===== config.mk =====
export PLATFORM = ihp-sg13g2
export DESIGN_NAME = dft_probe_sequencer
export DESIGN_NICKNAME = d
export VERILOG_FILES = /design/src/rtl/dft_ctrl_pkg.sv /design/src/rtl/dft_probe_next_idx.sv /design/src/rtl/dft_probe_sequencer.sv
export SDC_FILE = /design/constraint.sdc
export NUM_CORES = 1
export LEC_CHECK = 0
export ABC_AREA = 1
export BUFFER_PORTS_ARGS = -buffer_cell sg13g2_buf_2
export CORE_MARGIN = 25
export CORE_UTILIZATION = 60
export CTS_CLUSTER_SIZE = 7
export DETAILED_ROUTE_END_ITERATION = 10
export GPL_ROUTABILITY_DRIVEN = 0
export PLACE_DENSITY = 0.85
export SLEW_MARGIN = 0
export SYNTH_ARGS = -nofsm -noshare
export SYNTH_HDL_FRONTEND = slang
export SYNTH_HIERARCHICAL = 1
export SYNTH_SLANG_ARGS = --single-unit

===== constraint.sdc =====
create_clock -name CELCLK -period 3.45 [get_ports CELCLK]
set_clock_uncertainty 0.2 [all_clocks]
set_input_delay 0.69 -clock CELCLK [delete_from_list [all_inputs] [get_ports CELCLK]]
set_output_delay 0.69 -clock CELCLK [all_outputs]
set_load 0.01 [all_outputs]

===== src/rtl/dft_ctrl_pkg.sv =====
// dft_ctrl_pkg
//   Shared definitions for the DFT probe sequencer slice:
//   - NPROBE_DEF / DWW_DEF : default probe count and dwell-counter width
//   - seq_state_e          : sequencer state encoding (IDLE, DWELL, GAP, DONE)
//   - idx_width()          : width of a probe index for a given probe count
package dft_ctrl_pkg;

  localparam int NPROBE_DEF = 8;
  localparam int DWW_DEF    = 8;

  typedef enum logic [1:0] {
    ST_IDLE  = 2'd0,
    ST_DWELL = 2'd1,
    ST_GAP   = 2'd2,
    ST_DONE  = 2'd3
  } seq_state_e;

  // A single-probe build still needs a 1-bit index rather than a zero-width one.
  function automatic int idx_width(input int n);
    return (n > 1) ? $clog2(n) : 1;
  endfunction

endpackage


===== src/rtl/dft_probe_next_idx.sv =====
// dft_probe_next_idx
//   Finds the lowest set bit of mask_i strictly above cur_idx_i.
//   Purely combinational; the caller registers whatever it derives from it.
//   Ports:
//     mask_i     in  [NPROBE-1:0] probe mask to search
//     cur_idx_i  in  [IW-1:0]     search starts strictly above this index
//     nxt_idx_o  out [IW-1:0]     lowest qualifying index (0 when none)
//     found_o    out              a qualifying bit exists
module dft_probe_next_idx #(
  parameter int NPROBE = 8,
  parameter int IW     = 3
) (
  input  logic [NPROBE-1:0] mask_i,
  input  logic [IW-1:0]     cur_idx_i,
  output logic [IW-1:0]     nxt_idx_o,
  output logic              found_o
);

  logic [NPROBE-1:0] above;

  generate
    for (genvar gi = 0; gi < NPROBE; gi++) begin : g_above
      assign above[gi] = mask_i[gi] && (32'(cur_idx_i) < gi);
    end
  endgenerate

  // Scan from the top down so the lowest qualifying bit is the last one written.
  always_comb begin
    nxt_idx_o = '0;
    found_o   = 1'b0;
    for (int i = NPROBE - 1; i >= 0; i--) begin
      if (above[i]) begin
        nxt_idx_o = IW'(i);
        found_o   = 1'b1;
      end
    end
  end

endmodule


===== src/rtl/dft_probe_sequencer.sv =====
// dft_probe_sequencer
//   Drives the dftprobe test-enable lines one at a time, either a single
//   selected probe or a sweep over every probe set in a mask. Each enabled
//   probe is held for dwell_eff = max(dwell,1) cycles, with one all-zero GAP
//   cycle between probes so no two enables ever overlap.
//   Ports:
//     CELCLK, CELRST      clock (rising edge) and synchronous active-high reset
//     start               begin a sequence (only looked at in IDLE)
//     mode                0 = single probe sel, 1 = sweep over mask
//     sel, mask, dwell    sequence parameters, captured on start
//     abort               end an active sequence at once
//     ten                 one-hot or zero test enables (registered)
//     active_idx          index of the enabled probe (registered)
//     busy                state is not IDLE
//     done, aborted       one-cycle completion pulses (registered)
//     CELV, CELG, CELSUB  supply pins, no functional effect
module dft_probe_sequencer
  import dft_ctrl_pkg::*;
#(
  parameter int NPROBE = NPROBE_DEF,
  parameter int DWW    = DWW_DEF
) (
  input  logic                             CELCLK,
  input  logic                             CELRST,
  input  logic                             start,
  input  logic                             mode,
  input  logic [idx_width(NPROBE)-1:0]     sel,
  input  logic [NPROBE-1:0]                mask,
  input  logic [DWW-1:0]                   dwell,
  input  logic                             abort,
  output logic [NPROBE-1:0]                ten,
  output logic [idx_width(NPROBE)-1:0]     active_idx,
  output logic                             busy,
  output logic                             done,
  output logic                             aborted,
  input  logic                             CELV,
  input  logic                             CELG,
  input  logic                             CELSUB
);

  localparam int IW = idx_width(NPROBE);
  localparam logic [NPROBE-1:0] ONE_HOT0 = NPROBE'(1);

  seq_state_e        state_q, state_d;
  logic              mode_q, mode_d;
  logic [NPROBE-1:0] mask_q, mask_d;
  logic [DWW-1:0]    dwell_eff_q, dwell_eff_d;
  logic [DWW-1:0]    cnt_q, cnt_d;
  logic [IW-1:0]     idx_q, idx_d;
  logic [NPROBE-1:0] ten_q, ten_d;
  logic [IW-1:0]     active_idx_q, active_idx_d;
  logic              done_q, done_d;
  logic              aborted_q, aborted_d;

  // Supply pins are kept on the boundary only.
  logic unused_supply;
  assign unused_supply = ^{CELV, CELG, CELSUB};

  // First index at start time, taken straight from the inputs.
  logic [IW-1:0]  first_above0_idx;
  logic           first_above0_found;
  logic [IW-1:0]  first_idx;
  logic           first_valid;
  logic [DWW-1:0] dwell_in_eff;

  dft_probe_next_idx #(
    .NPROBE (NPROBE),
    .IW     (IW)
  ) u_first (
    .mask_i    (mask),
    .cur_idx_i ('0),
    .nxt_idx_o (first_above0_idx),
    .found_o   (first_above0_found)
  );

  // Next probe of the running sweep, searched over the captured mask.
  logic [IW-1:0] next_idx;
  logic          next_found;

  dft_probe_next_idx #(
    .NPROBE (NPROBE),
    .IW     (IW)
  ) u_next (
    .mask_i    (mask_q),
    .cur_idx_i (idx_q),
    .nxt_idx_o (next_idx),
    .found_o   (next_found)
  );

  always_comb begin
    dwell_in_eff = (dwell == '0) ? DWW'(1) : dwell;
    if (mode) begin
      // Bit 0 is never "strictly above 0", so it is checked on its own.
      first_valid = mask[0] | first_above0_found;
      first_idx   = mask[0] ? '0 : first_above0_idx;
    end else begin
      // An out-of-range sel behaves like an empty sweep.
      first_valid = (32'(sel) < NPROBE);
      first_idx   = sel;
    end
  end

  always_comb begin
    state_d     = state_q;
    mode_d      = mode_q;
    mask_d      = mask_q;
    dwell_eff_d = dwell_eff_q;
    cnt_d       = cnt_q;
    idx_d       = idx_q;
    aborted_d   = 1'b0;

    unique case (state_q)
      ST_IDLE: begin
        if (start) begin
          mode_d      = mode;
          mask_d      = mask;
          dwell_eff_d = dwell_in_eff;
          if (first_valid) begin
            state_d = ST_DWELL;
            idx_d   = first_idx;
            cnt_d   = dwell_in_eff - DWW'(1);
          end else begin
            state_d = ST_DONE;
          end
        end
      end
      ST_DWELL: begin
        // Abort wins over counter expiry.
        if (abort) begin
          state_d   = ST_IDLE;
          aborted_d = 1'b1;
        end else if (cnt_q == '0) begin
          if (mode_q && next_found) begin
            state_d = ST_GAP;
            idx_d   = next_idx;
          end else begin
            state_d = ST_DONE;
          end
        end else begin
          cnt_d = cnt_q - DWW'(1);
        end
      end
      ST_GAP: begin
        if (abort) begin
          state_d   = ST_IDLE;
          aborted_d = 1'b1;
        end else begin
          state_d = ST_DWELL;
          cnt_d   = dwell_eff_q - DWW'(1);
        end
      end
      ST_DONE: begin
        state_d = ST_IDLE;
      end
      default: begin
        state_d = ST_IDLE;
      end
    endcase

    // Outputs are computed from the next state so they land in registers and
    // line up with the state they describe.
    ten_d        = (state_d == ST_DWELL) ? (ONE_HOT0 << idx_d) : '0;
    active_idx_d = (state_d == ST_DWELL) ? idx_d : active_idx_q;
    done_d       = (state_d == ST_DONE);
  end

  always_ff @(posedge CELCLK) begin
    if (CELRST) begin
      state_q      <= ST_IDLE;
      mode_q       <= 1'b0;
      mask_q       <= '0;
      dwell_eff_q  <= '0;
      cnt_q        <= '0;
      idx_q        <= '0;
      ten_q        <= '0;
      active_idx_q <= '0;
      done_q       <= 1'b0;
      aborted_q    <= 1'b0;
    end else begin
      state_q      <= state_d;
      mode_q       <= mode_d;
      mask_q       <= mask_d;
      dwell_eff_q  <= dwell_eff_d;
      cnt_q        <= cnt_d;
      idx_q        <= idx_d;
      ten_q        <= ten_d;
      active_idx_q <= active_idx_d;
      done_q       <= done_d;
      aborted_q    <= aborted_d;
    end
  end

  assign ten        = ten_q;
  assign active_idx = active_idx_q;
  assign busy       = (state_q != ST_IDLE);
  assign done       = done_q;
  assign aborted    = aborted_q;

endmodule


==> impl_metrics.env, run 1 <==
export IMPL_cp_required_ns=3.35
export IMPL_cp_cell_sequence="buf_2 -> nand3_1 -> nand2_1 -> nor2_1 -> nand3_1 -> nor3_1 -> a22oi_1 -> nand2_2 -> inv_1 -> buf_1 -> o21ai_1 -> a21oi_1"
export IMPL_pwr_share_clk=0.191
export IMPL_critical_path_max_stage_delay_ns=0.19
export IMPL_cp_slowest_cell="a22oi_1"
export IMPL_io_pins=41
export IMPL_drive_gt1_frac=0.156
export IMPL_pwr_density_cell_mw_per_mm2=211
export IMPL_cts_resized=0
export IMPL_io_buffers=37
export IMPL_drv_slew=0
export IMPL_syn_area_mm2=0.00431
export IMPL_power_frac_comb=0.148
export IMPL_drv_fanout=0
export IMPL_dieArea_mm2=0.0182
export IMPL_r2r_start="idx_q[1]"
export IMPL_vias_per_cell=5.27
export IMPL_nFillCells=347
export IMPL_dieWidth_um=135
export IMPL_start_util=0.617
export IMPL_p_sw_frac=0.206
export IMPL_drt_iter0_markers=150
export IMPL_finalCritPeriodShare=0.625
export IMPL_cts_sinks=42
export IMPL_grt_max_degree=9
export IMPL_num_antenna_cells=0
export IMPL_arrival_ns=2.05
export IMPL_multi_input_area_mm2=0.00192
export IMPL_setup_viol=0
export IMPL_yosys_warnings=5
export IMPL_rsz0062_at_grt="false"
export IMPL_min_path_type="flip-flop to flip-flop"
export IMPL_relSlewSlack=0.870
export IMPL_wirelength_um=8210
export IMPL_area_delta_synth_final_pct=20.7
export IMPL_finalNonFillerCells=416
export IMPL_post_cts_setup_buffer_count=0
export IMPL_crit_fanout=8
export IMPL_dp_hpwl_um=6520
export IMPL_regArea_mm2=0.00206
export IMPL_cts_buffers=9
export IMPL_grt_pass1_wl_um=13000
export IMPL_max_freq_mhz=464
export IMPL_timing_critical_path_mode_cell="nand3_1"
export IMPL_clock_latency_ns=0.22
export IMPL_route_vias_total=2192
export IMPL_grt_pass1_vias=2181
export IMPL_dr_pass1_iters=4
export IMPL_grt_usage=0.0634
export IMPL_die_y_um=135
export IMPL_nWellTaps=0
export IMPL_worst_slack_ns=1.29
export IMPL_endpoint_kind="flip-flop"
export IMPL_antenna_found_initial=0
export IMPL_grt_overflow=0
export IMPL_crit_buf_inv=3
export IMPL_cp_top_family="simple AND/OR/NAND/NOR gates"
export IMPL_ir_drop_mv=1.53
export IMPL_htree_levels=3
export IMPL_dp_cells=401
export IMPL_p_seq_frac=0.661
export IMPL_ctsLongestPathBuffers=2
export IMPL_syn_avg_cell_area_um2=13.9
export IMPL_ctsHoldBuffers=0
export IMPL_drc=0
export IMPL_post_place_ws_ns=1.12
export IMPL_clockRootBuffer="buf_4"
export IMPL_power_leakage_nw=131
export IMPL_switchingPower_uw=227
export IMPL_final_antenna_net_count=0
export IMPL_fin_nets=439
export IMPL_core_area_mm2=0.00699
export IMPL_finalHoldViolCount=0
export IMPL_status="complete, no violations"
export IMPL_postSynthCellCount=310
export IMPL_path_class="primary input to flip-flop"
export IMPL_rows=22
export IMPL_tns_ns=0
export IMPL_worst_slew_pin_slew_ns=0.326
export IMPL_critPathLaunch="mask[3]"
export IMPL_cts_tree="done"
export IMPL_clk_pin_slew_ns=0.04
export IMPL_max_cap_violations=0
export IMPL_worstSetupStartpointType="primary input"
export IMPL_wl_per_cell_um=19.7
export IMPL_fin_crit_ns=2.16
export IMPL_worstHoldStart="cnt_q[4]"
export IMPL_p_int_uw=872
## stage by stage
step	power [mW]	hold WS (ns)	area, um^2	utilization
CTS	1.10	0.128	5200	0.745
global placement	0.885	0.0947	5040	0.722
global route	1.15	0.148	5200	0.745
floorplan	0.842	0.0831	4700	-
detailed placement	0.891	0.113	5040	0.722
finish	1.10	0.121	5200	0.745
## power groups by stage
stage,Clock (mW),Combinational [mW],Sequential [mW]
floorplan,0,0.113,0.729
global placement,0,0.152,0.733
detailed placement,0,0.158,0.734
CTS,0.217,0.160,0.726
global route,0.239,0.183,0.728
finish,0.209,0.163,0.726
## worst reg2reg max path: cells and delay by family, from the launching register on
family / cells / stage delay (ns)
flip-flops: 1 / 0.27
AND/OR/NAND/NOR: 7 / 0.75
buffers and inverters: 2 / 0.34
AO/OA/AOI/OAI: 3 / 0.33
## final timing paths
check             endpoint  slack, ns  depth (start not counted)
hold / removal    cnt_q[4]       0.12                          2
setup / recovery  cnt_q[2]       1.29                         12
hold reg to reg   cnt_q[4]       0.12                          2
setup reg to reg  cnt_q[7]       1.45                         12
## cell type report
cell class,count,share of cell area
sequential,42,0.395
multi-input combinational,211,0.368
timing repair buffer,46,0.0771
tie,55,0.0767
inverter,47,0.0513
clock buffer,9,0.0251
clock inverter,6,0.00628
## state kept, by name (all words and copies together), names as in the netlist
signal       flops
dwell_eff_q      8
state_q          2
ten              8
active_idx       3
aborted          1
mode_q           1
done             1
mask_q           7
cnt_q            8
idx_q            3
## routing by layer
metal   wire [um]  part of all wire  up-vias  track usage
Metal1          -                 -     1206            -
Metal5          0                 0        -            0
Metal2       4810              0.59      937        0.174
Metal4        227             0.028        0            0
Metal3       3170              0.39       49       0.0897
## placed cells by master (no fill, tap or decap), drive strengths merged
cell    count
a21oi      34
or2         2
nand3b      2
a22oi      12
tiehi      42
nand2      48
nand3      15
a21o        1
nand2b      4
nand4       2
inv        53
xnor2       1
nor2       36
xor2        2
nor3        4
and3        1
and2        3
nor2b      12
dfrbpq     42
a221oi      5
buf        55
tielo      13
o21ai      27
No activity file was read; power rests on OpenSTA's default activity.
==> inputs of run 2 (changes only) <==
--- a/config.mk
+++ b/config.mk
@@ -8,11 +8,11 @@
 export ABC_AREA = 1
 export BUFFER_PORTS_ARGS = -buffer_cell sg13g2_buf_2
 export CORE_MARGIN = 25
-export CORE_UTILIZATION = 60
+export CORE_UTILIZATION = 57
 export CTS_CLUSTER_SIZE = 7
 export DETAILED_ROUTE_END_ITERATION = 10
 export GPL_ROUTABILITY_DRIVEN = 0
-export PLACE_DENSITY = 0.85
+export PLACE_DENSITY = 0.82
 export SLEW_MARGIN = 0
 export SYNTH_ARGS = -nofsm -noshare
 export SYNTH_HDL_FRONTEND = slang
==> constraint.sdc (replaced) <==
create_clock -name CELCLK -period 2.26 [get_ports CELCLK]
set_clock_uncertainty 0.2 [all_clocks]
set_input_delay 0.452 -clock CELCLK [delete_from_list [all_inputs] [get_ports CELCLK]]
set_output_delay 0.452 -clock CELCLK [all_outputs]
set_load 0.01 [all_outputs]
==> run 2 against run 1 <==
Worst hold slack got worse by 0.014 ns. Clock power rose by 54%. Via count decreased by 2.2%. Critical path type is now flip-flop to flip-flop. Largest cell class unchanged.
==> impl_metrics.env, run 2 (synthesis gave the netlist of run 1 again) <==
export IMPL_timing_critical_path_mode_cell="nand3_1"
export IMPL_dieArea_mm2=0.0188
export IMPL_core_area_mm2=0.00719
export IMPL_dieWidth_um=137
export IMPL_endpoint_kind="flip-flop"
export IMPL_ir_drop_mv=1.86
export IMPL_setup_viol=0
export IMPL_finalNonFillerCells=416
export IMPL_worst_slew_pin_slew_ns=0.308
export IMPL_vias_per_cell=5.15
export IMPL_power_leakage_nw=147
export IMPL_cp_slowest_cell="dfrbpq_1"
export IMPL_ctsHoldBuffers=0
export IMPL_layout_common_cells="49 x inv_1, 44 x nand2_1, 42 x dfrbpq_1, 42 x tiehi, 38 x buf_2"
export IMPL_final_common_cell="inv_1"
export IMPL_nWellTaps=0
export IMPL_rsz0062_at_grt="false"
export IMPL_ctsLongestPathBuffers=2
export IMPL_post_dp_cell_area_mm2=0.00504
export IMPL_clk_pin_slew_ns=0.05
export IMPL_tns_ns=0
export IMPL_drt_iter0_markers=134
export IMPL_drc=0
export IMPL_pwr_density_cell_mw_per_mm2=321
export IMPL_num_antenna_cells=0
export IMPL_status="complete, no violations"
export IMPL_grt_usage=0.0573
export IMPL_clock_latency_ns=0.22
export IMPL_start_util=0.600
export IMPL_reg2reg_slack_ns=0.35
export IMPL_grt_overflow=0
export IMPL_post_cts_setup_buffer_count=0
export IMPL_cts_sinks=42
export IMPL_cts_resized=0
export IMPL_regArea_mm2=0.00206
export IMPL_wl_per_cell_um=19.2
export IMPL_cts_buffers=9
export IMPL_drv_fanout=0
export IMPL_critPathLaunch="idx_q[1]"
export IMPL_r2r_start="idx_q[1]"
export IMPL_antenna_found_initial=0
export IMPL_route_vias_total=2144
export IMPL_max_freq_mhz=524
export IMPL_grt_pass1_wl_um=12600
export IMPL_io_buffers=37
export IMPL_drive_gt1_frac=0.159
export IMPL_path_class="flip-flop to flip-flop"
export IMPL_cts_tree="done"
export IMPL_wl_metal3_um=3170
export IMPL_cp_cell_sequence="nand3_1 -> a22oi_1 -> nand3_1 -> nand3_1 -> a21oi_1 -> o21ai_1 -> nand2_2 -> inv_1 -> buf_2 -> nand2_1 -> nor2b_2 -> nor2b_2"
export IMPL_reg2reg_depth=12
export IMPL_rows=22
export IMPL_stdcell_area_mm2=0.00521
export IMPL_htree_levels=3
export IMPL_fin_nets=439
export IMPL_metal2Wirelength_um=4600
export IMPL_grt_max_degree=9
export IMPL_grt_pass1_vias=2116
export IMPL_io_pins=41
export IMPL_max_cap_violations=0
export IMPL_hold_end="active_idx[2]"
export IMPL_finalCritPeriodShare=0.845
export IMPL_wirelength_um=7990
export IMPL_finalHoldViolCount=0
export IMPL_r2r_end="cnt_q[7]"
export IMPL_min_path_type="flip-flop to flip-flop"
export IMPL_nFillCells=355
export IMPL_die_y_um=137
export IMPL_clockRootBuffer="buf_4"
export IMPL_worstSetupStartpointType="flip-flop"
export IMPL_fin_crit_ns=1.91
export IMPL_critical_path_max_stage_delay_ns=0.27
export IMPL_worstHoldStart="active_idx[2]"
export IMPL_dp_hpwl_um=6550
export IMPL_arrival_ns=1.82
export IMPL_relSlewSlack=0.877
export IMPL_whs_path_depth=2
export IMPL_cp_required_ns=2.17
export IMPL_area_delta_synth_final_pct=20.7
export IMPL_multi_input_area_mm2=0.00192
export IMPL_dr_pass1_iters=4
export IMPL_wl_metal4_um=221
export IMPL_final_antenna_net_count=0
export IMPL_drv_slew=0
export IMPL_crit_fanout=8
export IMPL_dp_cells=401
## run 2: where the power goes
part	internal [mW]	switching (mW)
clock network	0.154	0.166
logic	0.0959	0.147
registers	1.08	0.0284
total	1.33	0.341
## run 2: worst max-delay path by stage
stage	cells after the start	to
6_report	12	cnt_q[7]
5_1_grt	12	ten[7]
4_1_cts	10	ten[7]
3_5_place_dp	15	ten[7]
3_3_place_gp	14	ten[0]
2_1_floorplan	14	ten[5]
## run 2: critical path: cells and delay by family (launching register included)
kind                   cells  cell delay (ns)
buffers and inverters      2             0.28
AND/OR/NAND/NOR            7             0.74
AO/OA/AOI/OAI              3             0.31
flip-flops                 1             0.27
## run 2: per-stage QoR
stage	hold slack (ns)	setup WS, ns	total power [mW]	utilization
after floorplan	0.0831	0.520	1.29	-
after global placement	0.0951	0.230	1.35	0.702
after detailed placement	0.0967	0.196	1.36	0.702
after CTS	0.108	0.362	1.68	0.724
after global routing	0.150	0.136	1.74	0.724
final	0.107	0.350	1.67	0.724
## run 2: layout make-up
class | instances | area share
flip-flops and latches | 42 | 0.395
multi-input cells | 211 | 0.368
repair buffers | 46 | 0.0774
tie cells | 55 | 0.0767
inverters | 47 | 0.0512
clock buffers | 9 | 0.0251
clock inverters | 6 | 0.00627
## run 2: per-layer routing
metal,share of wire,global-route usage,vias up
Metal5,0,0,-
Metal4,0.028,0,0
Metal3,0.40,0.0835,40
Metal2,0.58,0.154,904
Metal1,-,-,1200
==> inputs of run 3 (changes only) <==
--- a/config.mk
+++ b/config.mk
@@ -5,14 +5,14 @@
 export SDC_FILE = /design/constraint.sdc
 export NUM_CORES = 1
 export LEC_CHECK = 0
-export ABC_AREA = 1
+export ABC_AREA = 0
 export BUFFER_PORTS_ARGS = -buffer_cell sg13g2_buf_2
 export CORE_MARGIN = 25
-export CORE_UTILIZATION = 57
+export CORE_UTILIZATION = 52
 export CTS_CLUSTER_SIZE = 7
 export DETAILED_ROUTE_END_ITERATION = 10
 export GPL_ROUTABILITY_DRIVEN = 0
-export PLACE_DENSITY = 0.82
+export PLACE_DENSITY = 0.78
 export SLEW_MARGIN = 0
 export SYNTH_ARGS = -nofsm -noshare
 export SYNTH_HDL_FRONTEND = slang
==> constraint.sdc (replaced) <==
create_clock -name CELCLK -period 1.62 [get_ports CELCLK]
set_clock_uncertainty 0.2 [all_clocks]
set_input_delay 0.324 -clock CELCLK [delete_from_list [all_inputs] [get_ports CELCLK]]
set_output_delay 0.324 -clock CELCLK [all_outputs]
set_load 0.01 [all_outputs]
==> run 3 against run 2 <==
The run now ends with setup timing unresolved. Combinational power rose by 100%. Count of clock-buffer cells in the layout did not move. Fmax rose by 7.4%. Sequential share of layout area fell by 7.1 points. Routed wire length rose by 24%. Clock power rose by 45%. Critical endpoint is now idx_q[0].
==> impl_metrics.env, run 3 <==
export IMPL_status="finished, violations left"
export IMPL_violations="setup timing"
export IMPL_worstSetupStartpointType="flip-flop"
export IMPL_die_y_um=145
export IMPL_path_class="flip-flop to flip-flop"
export IMPL_arrival_ns=1.70
export IMPL_cts_buffers=9
export IMPL_start_util=0.546
export IMPL_vias_per_cell=5.28
export IMPL_fin_nets=540
export IMPL_post_dp_cell_area_mm2=0.00596
export IMPL_io_buffers=37
export IMPL_wl_per_cell_um=19.1
export IMPL_drv_fanout=0
export IMPL_dr_pass1_iters=5
export IMPL_layout_common_cells="88 x buf_1, 51 x nand2_1, 44 x buf_2"
export IMPL_grt_pass1_vias=2609
export IMPL_total_power_mw=2.49
export IMPL_wl_metal4_um=411
export IMPL_finalNonFillerCells=517
export IMPL_metal2Wirelength_um=5410
export IMPL_grt_usage=0.0645
export IMPL_clockRootBuffer="buf_4"
export IMPL_tns_ns=-1.96
export IMPL_worst_slack_ns=-0.159
export IMPL_relSlewSlack=0.872
export IMPL_clk_pin_slew_ns=0.05
export IMPL_yosys_warnings=5
export IMPL_rows=24
export IMPL_num_antenna_cells=0
export IMPL_rsz0062_at_grt="true"
export IMPL_power_leakage_nw=170
export IMPL_dieWidth_um=145
export IMPL_drv_slew=0
export IMPL_htree_levels=3
export IMPL_clock_latency_ns=0.23
export IMPL_finalHoldViolCount=0
export IMPL_ir_drop_mv=6.62
export IMPL_min_path_type="primary input to flip-flop"
export IMPL_drive_gt1_frac=0.193
export IMPL_area_delta_synth_final_pct=36.6
export IMPL_pwr_density_cell_mw_per_mm2=390
export IMPL_final_antenna_net_count=0
export IMPL_io_pins=41
export IMPL_grt_pass1_wl_um=15700
export IMPL_postSynthCellCount=318
export IMPL_wl_metal3_um=4050
export IMPL_setup_viol=21
export IMPL_worst_slew_pin_slew_ns=0.322
export IMPL_grt_overflow=0
export IMPL_stdcell_area_mm2=0.00637
export IMPL_crit_fanout=5
export IMPL_top_layer="Metal4"
export IMPL_route_vias_total=2731
export IMPL_endpoint_kind="flip-flop"
export IMPL_dp_hpwl_um=7970
export IMPL_ctsHoldBuffers=0
export IMPL_cts_sinks=42
export IMPL_cts_tree="done"
export IMPL_syn_avg_cell_area_um2=14.7
export IMPL_core_area_mm2=0.00853
export IMPL_cp_required_ns=1.54
export IMPL_antenna_found_initial=0
export IMPL_final_common_cell="buf_1"
export IMPL_ctsLongestPathBuffers=2
export IMPL_syn_area_mm2=0.00466
export IMPL_max_cap_violations=0
export IMPL_reg2reg_slack_ns=-0.16
export IMPL_drt_iter0_markers=201
export IMPL_drc=0
export IMPL_grt_max_degree=9
export IMPL_finalCritPeriodShare=1.10
export IMPL_fin_crit_ns=1.78
export IMPL_dieArea_mm2=0.0209
export IMPL_dp_cells=491
export IMPL_nWellTaps=0
export IMPL_max_freq_mhz=562
export IMPL_wirelength_um=9880
run 3: cell count changes in the layout (fill, tap and decap cells not counted), sizes merged, moves of 7 or more:
| cell | previous run | this run |
|---|---|---|
| buf | 55 | 144 |
| inv | 53 | 21 |
| nand3 | 15 | 2 |
| o21ai | 27 | 16 |
| and2 | 3 | 12 |
| nand2 | 48 | 57 |
| nor3 | 4 | 13 |
| nor4 | 0 | 9 |
| a21oi | 34 | 26 |
| nand2b | 4 | 12 |
| nor2 | 36 | 28 |
| tielo | 13 | 20 |
run 3: routing by layer:
layer   GRT usage  vias up
Metal1          -     1467
Metal2      0.166     1165
Metal5          0        -
Metal3     0.0982       99
Metal4    0.00150        0
run 3: through the flow:
step	util	setup WS [ns]	hold WS, ns
6_report	0.746	-0.159	0.0751
5_1_grt	0.746	-0.279	0.0628
4_1_cts	0.735	-0.148	0.0581
3_5_place_dp	0.698	-0.308	0.0942
3_3_place_gp	0.698	-0.210	0.0904
2_1_floorplan	-	-0.0186	0.0755
run 3: repair_timing:
action	CTS	global route
pin swaps	14	10
gates resized for setup	18	14
setup buffers	7	7
endpoints found under the setup margin	21	23
gates cloned	0	0
run 3: worst paths after layout:
| path | from | end | cells past startpoint |
|---|---|---|---|
| hold / removal | CELRST | idx_q[2] | 2 |
| setup / recovery | idx_q[1] | idx_q[0] | 12 |
| hold reg to reg | dwell_eff_q[1] | dwell_eff_q[1] | 2 |
| setup reg to reg | idx_q[1] | idx_q[0] | 12 |
run 3: power by group:
group | switching, mW | total (mW) | internal (mW)
registers | 0.0327 | 1.53 | 1.49
logic | 0.262 | 0.493 | 0.231
clock network | 0.251 | 0.467 | 0.215
run 3: critical path, cell delays in order (launching register included):
cell,delay [ns]
dfrbpq_2,0.21
nand2b_1,0.09
a21o_1,0.13
a21oi_2,0.07
nand2b_2,0.10
and2_1,0.09
and4_2,0.21
buf_2,0.09
and3_1,0.14
or3_1,0.11
nand2_2,0.12
buf_1,0.10
inv_1,0.02
run 3: final cells by class:
class / count / area (um^2)
clock buffers: 9 / 131
inverters: 15 / 85.3
fillers: 396 / 2170
flip-flops and latches: 42 / 2060
tie cells: 62 / 450
multi-input cells: 248 / 2510
clock inverters: 6 / 32.7
repair buffers: 135 / 1100
